**src/rtl/sobel_3x3.sv**
```systemverilog
// Streaming 3x3 Sobel edge detector: column window, Gx/Gy stage, |Gx|+|Gy| stage.
// Optional binarized output when SOBEL_THRESHOLD_EN is defined (default build: saturated magnitude).
module sobel_3x3 #(
  parameter int COLORDEPTH  = 8,
  parameter int SCREENWIDTH = 1600,
  parameter int THRESHOLD   = 128
) (
  input  logic                       clk,
  input  logic                       rst_n,
  input  logic [2:0][COLORDEPTH-1:0] col_i,
  input  logic                       dv_i,
  input  logic                       line_end,
  output logic [COLORDEPTH-1:0]      edge_o,
  output logic                       dv_o
);

  localparam int GW = COLORDEPTH + 3;
  localparam logic [10:0] SAT_CNT = 11'(SCREENWIDTH);

  // The column counter is 11 bits wide, so the line length must fit in it.
  if (SCREENWIDTH > 2047 || SCREENWIDTH < 2 || THRESHOLD < 0) begin : g_bad_param
    $error("sobel_3x3: SCREENWIDTH must be 2..2047 and THRESHOLD non-negative");
  end

  logic [2:0][2:0][COLORDEPTH-1:0] win_q, win_d;
  logic [10:0]                     cnt_q, cnt_d;
  logic                            v1_q, v1_d;
  logic                            z1_q, z1_d;

  logic signed [GW-1:0]            gx_q, gx_d;
  logic signed [GW-1:0]            gy_q, gy_d;
  logic                            v2_q;
  logic                            z2_q;

  logic [COLORDEPTH-1:0]           edge_q, edge_d;
  logic                            dv_q;

  logic [GW-1:0]                   gx_abs, gy_abs, mag;
  logic [COLORDEPTH-1:0]           res;

  function automatic logic signed [GW-1:0] wide1(input logic [COLORDEPTH-1:0] p);
    return $signed({3'b000, p});
  endfunction

  function automatic logic signed [GW-1:0] wide2(input logic [COLORDEPTH-1:0] p);
    return $signed({2'b00, p, 1'b0});
  endfunction

  // S1: window shift/load. line_end clears state and drops a coincident pixel.
  always_comb begin
    win_d = win_q;
    cnt_d = cnt_q;
    v1_d  = 1'b0;
    z1_d  = z1_q;
    if (line_end) begin
      win_d = '0;
      cnt_d = '0;
    end else if (dv_i) begin
      for (int r = 0; r < 3; r++) begin
        win_d[r][0] = win_q[r][1];
        win_d[r][1] = win_q[r][2];
      end
      win_d[0][2] = col_i[2];
      win_d[1][2] = col_i[1];
      win_d[2][2] = col_i[0];
      if (cnt_q != SAT_CNT) begin
        cnt_d = cnt_q + 11'd1;
      end
      v1_d = 1'b1;
      z1_d = (cnt_q < 11'd2);
    end
  end

  always_comb begin
    gx_d = wide1(win_q[0][2]) + wide2(win_q[1][2]) + wide1(win_q[2][2])
         - wide1(win_q[0][0]) - wide2(win_q[1][0]) - wide1(win_q[2][0]);
    gy_d = wide1(win_q[2][0]) + wide2(win_q[2][1]) + wide1(win_q[2][2])
         - wide1(win_q[0][0]) - wide2(win_q[0][1]) - wide1(win_q[0][2]);
  end

  // S3: magnitude, then either saturation or thresholding.
  always_comb begin
    gx_abs = gx_q[GW-1] ? GW'(-gx_q) : GW'(gx_q);
    gy_abs = gy_q[GW-1] ? GW'(-gy_q) : GW'(gy_q);
    mag    = gx_abs + gy_abs;
`ifdef SOBEL_THRESHOLD_EN
    res = (mag >= GW'(THRESHOLD)) ? '1 : '0;
`else
    res = (|mag[GW-1:COLORDEPTH]) ? '1 : mag[COLORDEPTH-1:0];
`endif
    edge_d = edge_q;
    if (v2_q) begin
      edge_d = z2_q ? '0 : res;
    end
  end

  always_ff @(posedge clk or negedge rst_n) begin
    if (!rst_n) begin
      win_q  <= '0;
      cnt_q  <= '0;
      v1_q   <= 1'b0;
      z1_q   <= 1'b0;
      gx_q   <= '0;
      gy_q   <= '0;
      v2_q   <= 1'b0;
      z2_q   <= 1'b0;
      edge_q <= '0;
      dv_q   <= 1'b0;
    end else begin
      win_q <= win_d;
      cnt_q <= cnt_d;
      v1_q  <= v1_d;
      z1_q  <= z1_d;
      // Stage 2 is not touched by line_end, so results already in flight complete.
      if (v1_q) begin
        gx_q <= gx_d;
        gy_q <= gy_d;
        z2_q <= z1_q;
      end
      v2_q   <= v1_q;
      edge_q <= edge_d;
      dv_q   <= v2_q;
    end
  end

  assign edge_o = edge_q;
  assign dv_o   = dv_q;

endmodule
```
**config.mk**
```make
export PLATFORM = ihp-sg13g2
export DESIGN_NAME = sobel_3x3
export DESIGN_NICKNAME = d
export VERILOG_FILES = /design/src/rtl/sobel_3x3.sv
export SDC_FILE = /design/constraint.sdc
export NUM_CORES = 1
export LEC_CHECK = 0
export BUFFER_PORTS_ARGS = -buffer_cell sg13g2_buf_2
export CORE_MARGIN = 20
export CORE_UTILIZATION = 65
export DETAILED_ROUTE_END_ITERATION = 7
export PLACE_DENSITY = 0.85
export SYNTH_ARGS = -nofsm -noshare
export SYNTH_HDL_FRONTEND = slang
export SYNTH_SLANG_ARGS = --single-unit
export TNS_END_PERCENT = 50
```
**constraint.sdc**
```tcl
create_clock -name clk -period 4.4 [get_ports clk]
set_input_delay 1.32 -clock clk [delete_from_list [all_inputs] [get_ports clk]]
set_output_delay 1.32 -clock clk [all_outputs]
set_load 0.01 [all_outputs]
```
==> summary.txt, run 1 <==
Violated checks: max-fanout violations
Synth Register Bits: 117
DR WL/cell: 22.0 um
Synth Flop Type: dfrbpq_1
Worst Hold Slack: 0.272 ns
Maximum vdd drop: 0.00402 V
WP buf/inv: 0
Sequential fraction of the synthesis area: 34.2%
Post-route ant nets: 0
Largest net degree at the start of global routing: 17
Clock transition at path regs: 0.02 ns
Max Root-Sink Buffers: 3
Minimum clock period: 2.81 ns
WL final: 29700 um
CP max stage cell: a221oi_1
Die area: 40200 um^2
Average size of a mapped cell: 13.3 um^2
Die Height: 201 um
Worst-Skew Late Latency: 0.37 ns
Share of cells above drive strength 1: 6.59%
Num CTS Buffers: 49
Antenna violations before repair: 0
Port Buf Inserts: 36
Reg2Reg Depth: 13
Mapped Nets: 1291
WP depth: 13
Htree depth: 5
Fin. max-slew vios: 0
GRT Util Overall: 10.2%
Post-DP HPWL: 21700 um
Post-route DRC: 0
Startpoint Class: flop
Vias: 8731
Starting density of the core: 67.4%
Rows: 41
Setup_tns: 0 ns
Leak Pwr: 515 nW
Hold_buf cts: 0
CP Class: reg2reg
Iter 0 DRT Violations: 648
Fin. Hold Viols: 0
CTS tree: done
Synthesized instance count: 1263
YS warnings: 1
Skew final: 0.00844 ns
Drt pass-1 iters: 5
Crit path cell chain: xnor2_1, xnor2_1, xnor2_1, nor3_1, a21oi_1, or4_1, a221oi_1, a221oi_1, nor4_2, a21o_1, o21ai_1, xnor2_1, mux2_1
Final nets: 1369
Fmax: 356 MHz
Outcome: finished with violations
Crit. End Element: flop
Vias in the first global route: 8384
Metal3 WL: 12600 um
# resized after CTS: 0
Most common cell on crit path: xnor2_1
Clock Root Buffer: buf_8
Synth unique cells: 32
Diode count: 0
Via density: 6.47
Most frequent cells in the layout: nand2_1, a21oi_1, xnor2_1, dfrbpq_1, nor2_1
Hold path depth: 0
Post-CTS setup buffer count: 0
CP Data Arrival Time: 3.06 ns
Global-route wire length before repair: 49800 um
Chip width: 201 um
Crit-path leading delay family: compound AO/OA/AOI/OAI gates
Clock Sinks: 117
Pwr Density: 224 nW/um^2
Crit-path max cell delay: 0.29 ns
RePlAce Congestion: 0.501
Metal2 wire length: 15800 um
Worst-Margin Slew: 0.377 ns
Total grt overflow: 0
Worst R2R Setup Slack: 1.59 ns
Ports: 37
Slew margin rel.: 85.0%
TAP cells: 0
Max Cap Viol: 0
Syn-to-layout area delta: 10.7%
Hold WC Path Type: reg2reg
Cell area after synthesis: 16800 um^2
Core area: 24800 um^2
# setup viols final: 0
Unrepaired setup endpoints after global routing: no
Data required time of the worst path: 4.65 ns
Maximum fanout along the worst path: 6
Commonest non-fill, non-tap cell in the layout: nand2_1
Metal4 routed WL: 1250 um
Period utilization: 63.9%
Max-fanout violation count: 1
Final Util: 74.7%
[final timing paths]
check	from	end
max in group asynchronous	rst_n	edge_o[2]
setup / recovery	win_q[1]	gx_q[8]
hold reg to reg	v2_q	dv_o
setup reg to reg	win_q[1]	gx_q[8]
hold / removal	v2_q	dv_o
min in group asynchronous	rst_n	win_q[23]
[through the flow]
step                      worst slack [ns]  total power, mW  area, um^2  std cells
after detailed placement              1.63             2.63       17000       1290
final                                 1.59             4.15       18600       1350
after global routing                  1.28             4.34       18600       1350
after global placement                1.70             2.59       17000       1290
after floorplan                       1.99             2.44       16800       1263
after CTS                             1.61             4.16       18600       1350
[logic make-up after synthesis]
logic type | after synthesis | share of synthesized area [%]
buffers and inverters | 139 | 5.81
muxes | 15 | 1.62
DFF | 117 | 34.2
and+or+nand+nor | 527 | 26.5
xor gates and xnor gates | 167 | 14.5
AOI/OAI and AO/OA | 298 | 17.4
[cells in the mapped netlist (14+ instances only)]
library cell,n,area [um^2]
nand2_1,159,1150
a21oi_1,152,1380
xnor2_1,138,2000
dfrbpq_1,117,5730
nor2_1,111,806
nand2b_1,100,907
buf_1,98,711
o21ai_1,91,826
inv_1,36,196
xor2_1,29,421
and2_1,23,209
a221oi_1,22,319
nor3_1,22,200
or2_1,21,191
nand3_1,20,181
a22oi_1,19,206
nor2b_1,18,163
nor4_1,17,185
nand4_1,16,174
mux2_1,15,272
a21o_1,14,178
[routing by layer]
| layer | vias up | track usage (%) | part of all wire [%] |
|---|---|---|---|
| Metal3 | 283 | 15.6 | 42 |
| Metal1 | 4483 | - | - |
| Metal5 | - | 0 | 0 |
| Metal2 | 3965 | 26.2 | 53 |
| Metal4 | 0 | 0.0556 | 4.2 |
[registers in the layout, summed over array words and instances (netlist names)]
name,flops
v1_q,1
dv_o,1
z1_q,1
cnt_q,11
gx_q,11
z2_q,1
win_q,72
gy_q,10
v2_q,1
edge_o,8
[report_power, final]
part	switching (mW)	internal (mW)	total [mW]
Sequential	0.0865	1.61	1.69
Combinational	0.519	0.422	0.942
Clock	0.435	1.08	1.52
[area by class of cell]
class,count,area [um^2]
Sequential cell,117,5730
Clock buffer,49,1500
Inverter,36,196
Timing Repair Buffer,130,1010
Multi-Input combinational cell,1007,10000
Fill cell,1110,6300
Clock inverter,11,59.9
No activity file was read; power rests on OpenSTA's default activity.
==> run 2, diff against run 1 <==
CORE_UTILIZATION = 63   (was 65)
PLACE_DENSITY = 0.83   (was 0.85)
clock period = 2.8 ns   (was 4.4 ns; I/O delays follow)
==> summary.txt, run 2 (same netlist as run 1, synthesis figures left out) <==
Starting density of the core: 64.8% (-2.6 points)
Crit. End Element: flop
Metal3 WL: 12500 um (-1.2%)
Syn-to-layout area delta: 11.5%
Post-Layout Cell Count: 1365 (+1.1%)
Startpoint Class: flop
Top Registers: win_q x72, cnt_q x11, gx_q x11
Die area: 41200 um^2 (+2.5%)
Worst setup path start: win_q[1]
Port Buf Inserts: 36 (unchanged)
Reg2Reg Depth: 15 (+2)
Clock transition at path regs: 0.02 ns (about the same)
Post-route DRC: 0 (unchanged)
Leak Pwr: 564 nW (+9.4%)
Num CTS Buffers: 49 (unchanged)
Max-fanout violation count: 1 (unchanged)
Crit path capture: gx_q[8]
Total grt overflow: 0 (unchanged)
Max Root-Sink Buffers: 3 (unchanged)
Global-route wire length before repair: 48000 um (-3.5%)
# setup viols final: 0 (unchanged)
Number of flip-flops under the largest register name: 72 (unchanged)
Worst R2R Start: win_q[1]
Crit-path max cell delay: 0.24 ns (-0.05 ns)
Maximum vdd drop: 0.00583 V (+45%)
Iter 0 DRT Violations: 483 (-25%)
RePlAce Congestion: 0.497 (-0.90%)
Diode count: 0 (unchanged)
Post-Place Cells: 1293 (+0.23%)
CP max stage cell: dfrbpq_1
Drt pass-1 iters: 5 (unchanged)
Vias: 8603 (-1.5%)
Core area: 25800 um^2 (+4.0%)
CTS tree: done
Multi-input logic area: 10100 um^2 (+0.18%)
Unrepaired setup endpoints after global routing: no
Register area: 5730 um^2 (unchanged)
Die Height: 203 um (+1.3%)
Final nets: 1384 (+1.1%)
Slew margin rel.: 85.3% (+0.35 points)
TAP cells: 0 (unchanged)
Htree depth: 5 (unchanged)
Via density: 6.30 (-2.5%)
Violated checks: max-fanout violations
Post-DP HPWL: 21600 um (-0.52%)
Vias in the first global route: 8205 (-2.1%)
Max layer used: Metal5
Skew final: 0.0174 ns (+0.00892 ns)
Share of cells above drive strength 1: 7.11% (+0.51 points)
Fin. max-slew vios: 0 (unchanged)
WL final: 29400 um (-0.77%)
Worst-Skew Late Latency: 0.38 ns (about the same)
Antenna violations before repair: 0 (unchanged)
Setup_tns: 0 ns (unchanged)
Pwr Total: 6.51 mW (+57%)
Fillers: 1204 (+8.5%)
Metal4 routed WL: 1010 um (-19%)
Data required time of the worst path: 3.05 ns (-1.60 ns)
Maximum fanout along the worst path: 6 (unchanged)
Clock Root Buffer: buf_8
Final Util: 72.3% (-2.3 points)
Hold WC Path Type: reg2reg
Top reg by flops: win_q
CP Data Arrival Time: 2.83 ns (-0.23 ns)
Reg-to-reg endpoint: gx_q[8]
Minimum clock period: 2.58 ns (-0.232 ns)
Worst-Margin Slew: 0.368 ns (-0.00887 ns)
Metal2 wire length: 15900 um (+0.74%)
CP Class: reg2reg
Ports: 37 (unchanged)
Max Cap Viol: 0 (unchanged)
Period utilization: 92.1% (+28 points)
Outcome: finished with violations
Most frequent cells in the layout: nand2_1, a21oi_1, xnor2_1, dfrbpq_1, nor2_1
Clock Sinks: 117 (unchanged)
Chip width: 203 um (+1.3%)
Crit path cell chain: xnor2_1, xnor2_1, buf_2, xnor2_1, nor3_1, a21oi_1, or4_1, a221oi_1, a221oi_1, buf_1, nor4_2, a21o_1, o21ai_1, xnor2_1, mux2_1
DR WL/cell: 21.6 um (-1.9%)
Most common cell on crit path: xnor2_1
GRT Util Overall: 9.39% (-0.78 points)
Pwr Density: 348 nW/um^2 (+56%)
Fmax: 388 MHz (+9.0%)
Fin. Hold Viols: 0 (unchanged)
Worst R2R Setup Slack: 0.22 ns (-1.37 ns)
Post-route ant nets: 0 (unchanged)
Commonest non-fill, non-tap cell in the layout: nand2_1
Largest net degree at the start of global routing: 17 (unchanged)
Rows: 42 (+2.4%)
==> run 2: cell count changes in the layout (fill, tap and decap cells not counted), sizes merged <==
cell / previous run / this run
buf: 179 / 194
==> run 2: metrics by stage <==
stage | area (um^2) | setup WS [ns] | hold WS (ns)
2_1_floorplan | 16800 | 0.392 | 0.191
3_3_place_gp | 17000 | 0.276 | 0.235
3_5_place_dp | 17000 | 0.208 | 0.241
4_1_cts | 18600 | 0.128 | 0.243
5_1_grt | 18700 | 0.00634 | 0.254
6_report | 18700 | 0.221 | 0.247
==> run 2: how the worst min path moves through the flow <==
stage | start | endpoint | slack, ns | depth (start not counted)
2_1_floorplan | v1_q | v2_q | 0.19 | 0
3_3_place_gp | v2_q | dv_o | 0.23 | 0
3_5_place_dp | v2_q | dv_o | 0.24 | 0
4_1_cts | v2_q | dv_o | 0.24 | 0
5_1_grt | v2_q | dv_o | 0.25 | 0
6_report | v2_q | dv_o | 0.25 | 0
==> run 2: power by group <==
group / switching, mW / internal [mW]
Sequential: 0.135 / 2.52
Combinational: 0.805 / 0.674
Clock: 0.668 / 1.70
Total: 1.61 / 4.90
==> run 2: cell type report <==
type / count / area share (%)
multi-input cells: 1007 / 53.9
flip-flops and latches: 117 / 30.7
repair buffers: 145 / 6.04
clock inverters: 11 / 0.320
inverters: 36 / 1.05
clock buffers: 49 / 8.05
==> run 2: critical path: cells and delay by family, from the launching register on <==
family                    cells  cell delay, ns
AOI/OAI and AO/OA             5            0.71
xor gates and xnor gates      4            0.56
buffers and inverters         2            0.23
DFF                           1            0.24
muxes                         1            0.11
and+or+nand+nor               3            0.62
==> run 2: what timing repair did <==
item | in CTS | in global routing
endpoints found under the setup margin | 0 | 5
gates resized for setup | 0 | 3
setup buffers | 0 | 12
hold buffers | 0 | 0
==> run 2: routing by layer <==
layer | global-route usage (%) | vias to the layer above
Metal1 | - | 4504
Metal2 | 24.3 | 3897
Metal3 | 14.4 | 199
Metal4 | 0 | 3
Metal5 | 0 | -
==> run 3, diff against run 2 <==
PLACE_DENSITY = default   (was 0.83)
PLACE_DENSITY_LB_ADDON = 0.1   (was default)
clock period = 2.74 ns   (was 2.8 ns; I/O delays follow)
==> summary.txt, run 3 (same netlist as run 1, synthesis figures left out) <==
Outcome: finished with violations
Violated checks: max-fanout violations
Iter 0 DRT Violations: 485 (+0.41%)
Clock power frac: 36.4% (about the same)
WL final: 30000 um (+2.1%)
Vias: 8613 (+0.12%)
Period utilization: 94.3% (+2.2 points)
Htree depth: 5 (unchanged)
Top reg by flops: win_q
Die Height: 203 um (unchanged)
Drt pass-1 iters: 5 (unchanged)
Final Util: 72.4% (+0.077 points)
Sw Pwr: 1.66 mW (+3.4%)
Crit. End Element: flop
Fmax: 387 MHz (-0.15%)
Maximum fanout along the worst path: 8 (+2)
Post-DP HPWL: 22500 um (+4.1%)
WP depth: 14 (-1)
RePlAce Congestion: 0.524 (+5.6%)
Most frequent cells in the layout: nand2_1, a21oi_1, xnor2_1, dfrbpq_1
Fin. Hold Viols: 0 (unchanged)
Share of cells above drive strength 1: 6.72% (-0.39 points)
TAP cells: 0 (unchanged)
Syn-to-layout area delta: 11.7%
Worst-Skew Late Latency: 0.37 ns (about the same)
Leak Pwr: 556 nW (-1.4%)
Rows: 42 (unchanged)
Top Registers: win_q x72, cnt_q x11, gx_q x11
# setup viols final: 0 (unchanged)
Fillers: 1235 (+2.6%)
Crit-path leading delay family: simple AND/OR/NAND/NOR gates
Max Root-Sink Buffers: 3 (unchanged)
Post-route DRC: 0 (unchanged)
Global-route wire length before repair: 49500 um (+3.0%)
CP Data Arrival Time: 2.84 ns (about the same)
Skew final: 0.00840 ns (-0.00895 ns)
Worst-Margin Slew: 0.318 ns (-0.0492 ns)
Post-route ant nets: 0 (unchanged)
Pwr Density: 357 nW/um^2 (+2.4%)
CP Class: reg2reg
Starting density of the core: 64.8% (unchanged)
Ports: 37 (unchanged)
Startpoint Class: flop
CTS tree: done
Num CTS Buffers: 49 (unchanged)
Largest net degree at the start of global routing: 17 (unchanged)
Final nets: 1389 (+0.36%)
Commonest non-fill, non-tap cell in the layout: nand2_1
Core area: 25800 um^2 (unchanged)
DR WL/cell: 21.9 um (+1.7%)
Diode count: 0 (unchanged)
Crit path cell chain: buf_1, nand2_1, a21o_1, and4_1, nor4_1, xnor2_1, or2_1, nand4_1, nand4_1, o21ai_1, a21oi_1, o21ai_1, xor2_1, mux2_1
Part of the power in combinational logic: 23.0% (+0.3 points)
Worst Hold Slack: 0.296 ns (+0.0489 ns)
Hold_buf cts: 0 (unchanged)
Clock Sinks: 117 (unchanged)
Die area: 41200 um^2 (unchanged)
Maximum vdd drop: 0.00624 V (+7.1%)
Reg2Reg Depth: 14 (-1)
Sequential power share: 40.6% (-0.2 points)
Clock Root Buffer: buf_8
Antenna violations before repair: 0 (unchanged)
Port Buf Inserts: 36 (unchanged)
Hold WC Path Type: reg2reg
Slew margin rel.: 87.3% (+2.0 points)
Hold path depth: 2 (+2)
GRT Util Overall: 9.73% (+0.34 points)
Via density: 6.29 (-0.25%)
Minimum clock period: 2.58 ns (+0.00385 ns)
Max Cap Viol: 0 (unchanged)
Cell internal pwr: 5.01 mW (+2.2%)
Fin. max-slew vios: 0 (unchanged)
Vias in the first global route: 8431 (+2.8%)
Switching part of the total: 24.9% (+0.21 points)
Number of flip-flops under the largest register name: 72 (unchanged)
CP max stage cell: nand4_1
Unrepaired setup endpoints after global routing: yes
Data required time of the worst path: 3.00 ns (-0.05 ns)
Total grt overflow: 0 (unchanged)
Chip width: 203 um (unchanged)
WP buf/inv: 1 (-1)
Clock transition at path regs: 0.02 ns (about the same)
Max-fanout violation count: 1 (unchanged)
Crit-path max cell delay: 0.26 ns (+0.02 ns)
run 3: cell count changes in the layout (fill, tap and decap cells not counted):
cell     before  now
nor3_1       22   21
nand2_2       2    0
buf_1       103  111
nor3_2        1    2
nand2_1     157  159
nor4_2        2    1
nor4_1       16   17
buf_2        42   39
run 3: metal layers:
layer,GRT usage [%],up-vias,routed length (um)
Metal1,-,4529,-
Metal2,24.7,3871,16100
Metal3,15.1,211,13000
Metal4,0.170,2,953
Metal5,0,-,1
run 3: power by group through the flow:
stage / sequential, mW / combinational (mW) / clock (mW)
2_1_floorplan: 2.67 / 1.25 / 0
3_3_place_gp: 2.73 / 1.48 / 0
3_5_place_dp: 2.73 / 1.50 / 0
4_1_cts: 2.71 / 1.51 / 2.45
5_1_grt: 2.74 / 1.71 / 2.54
6_report: 2.71 / 1.53 / 2.43
run 3: final timing paths:
path	slack [ns]	from	endpoint
max	0.16	win_q[18]	gy_q[8]
max in group asynchronous	1.47	rst_n	win_q[60]
max reg2reg	0.16	win_q[18]	gy_q[8]
min in group asynchronous	0.83	rst_n	win_q[30]
min reg2reg	0.30	win_q[34]	win_q[26]
min	0.30	win_q[34]	win_q[26]
run 3: final cells by class:
cell class | count | area, um^2 | area share, %
Sequential cell | 117 | 5730 | 30.6
Inverter | 36 | 196 | 1.05
Timing Repair Buffer | 150 | 1160 | 6.20
Clock buffer | 49 | 1500 | 8.04
Clock inverter | 11 | 59.9 | 0.320
Multi-Input combinational cell | 1007 | 10100 | 53.8
run 3: through the flow:
stage,worst slack [ns],cells,TNS (ns),power [mW],area [um^2]
floorplan,0.332,1263,0,3.92,16800
global placement,0.147,1299,0,4.20,17100
detailed placement,0.102,1299,0,4.23,17100
CTS,0.0626,1359,0,6.68,18600
global route,-0.0214,1370,-0.0484,6.98,18700
finish,0.157,1370,0,6.67,18700
run 3: worst reg2reg max path: cells and delay by family (launching register included):
family                    cells  stage delay [ns]
buffers and inverters         1             0.17
muxes                         1             0.10
DFF                           1             0.20
AOI/OAI and AO/OA             4             0.74
xor gates and xnor gates      2             0.31
and+or+nand+nor               6             0.95
run 3: timing repair:
item,CTS,global route
resized for setup,0,1
endpoints found under the hold margin,0,0
setup endpoints to repair,0,4
setup buffers,0,11
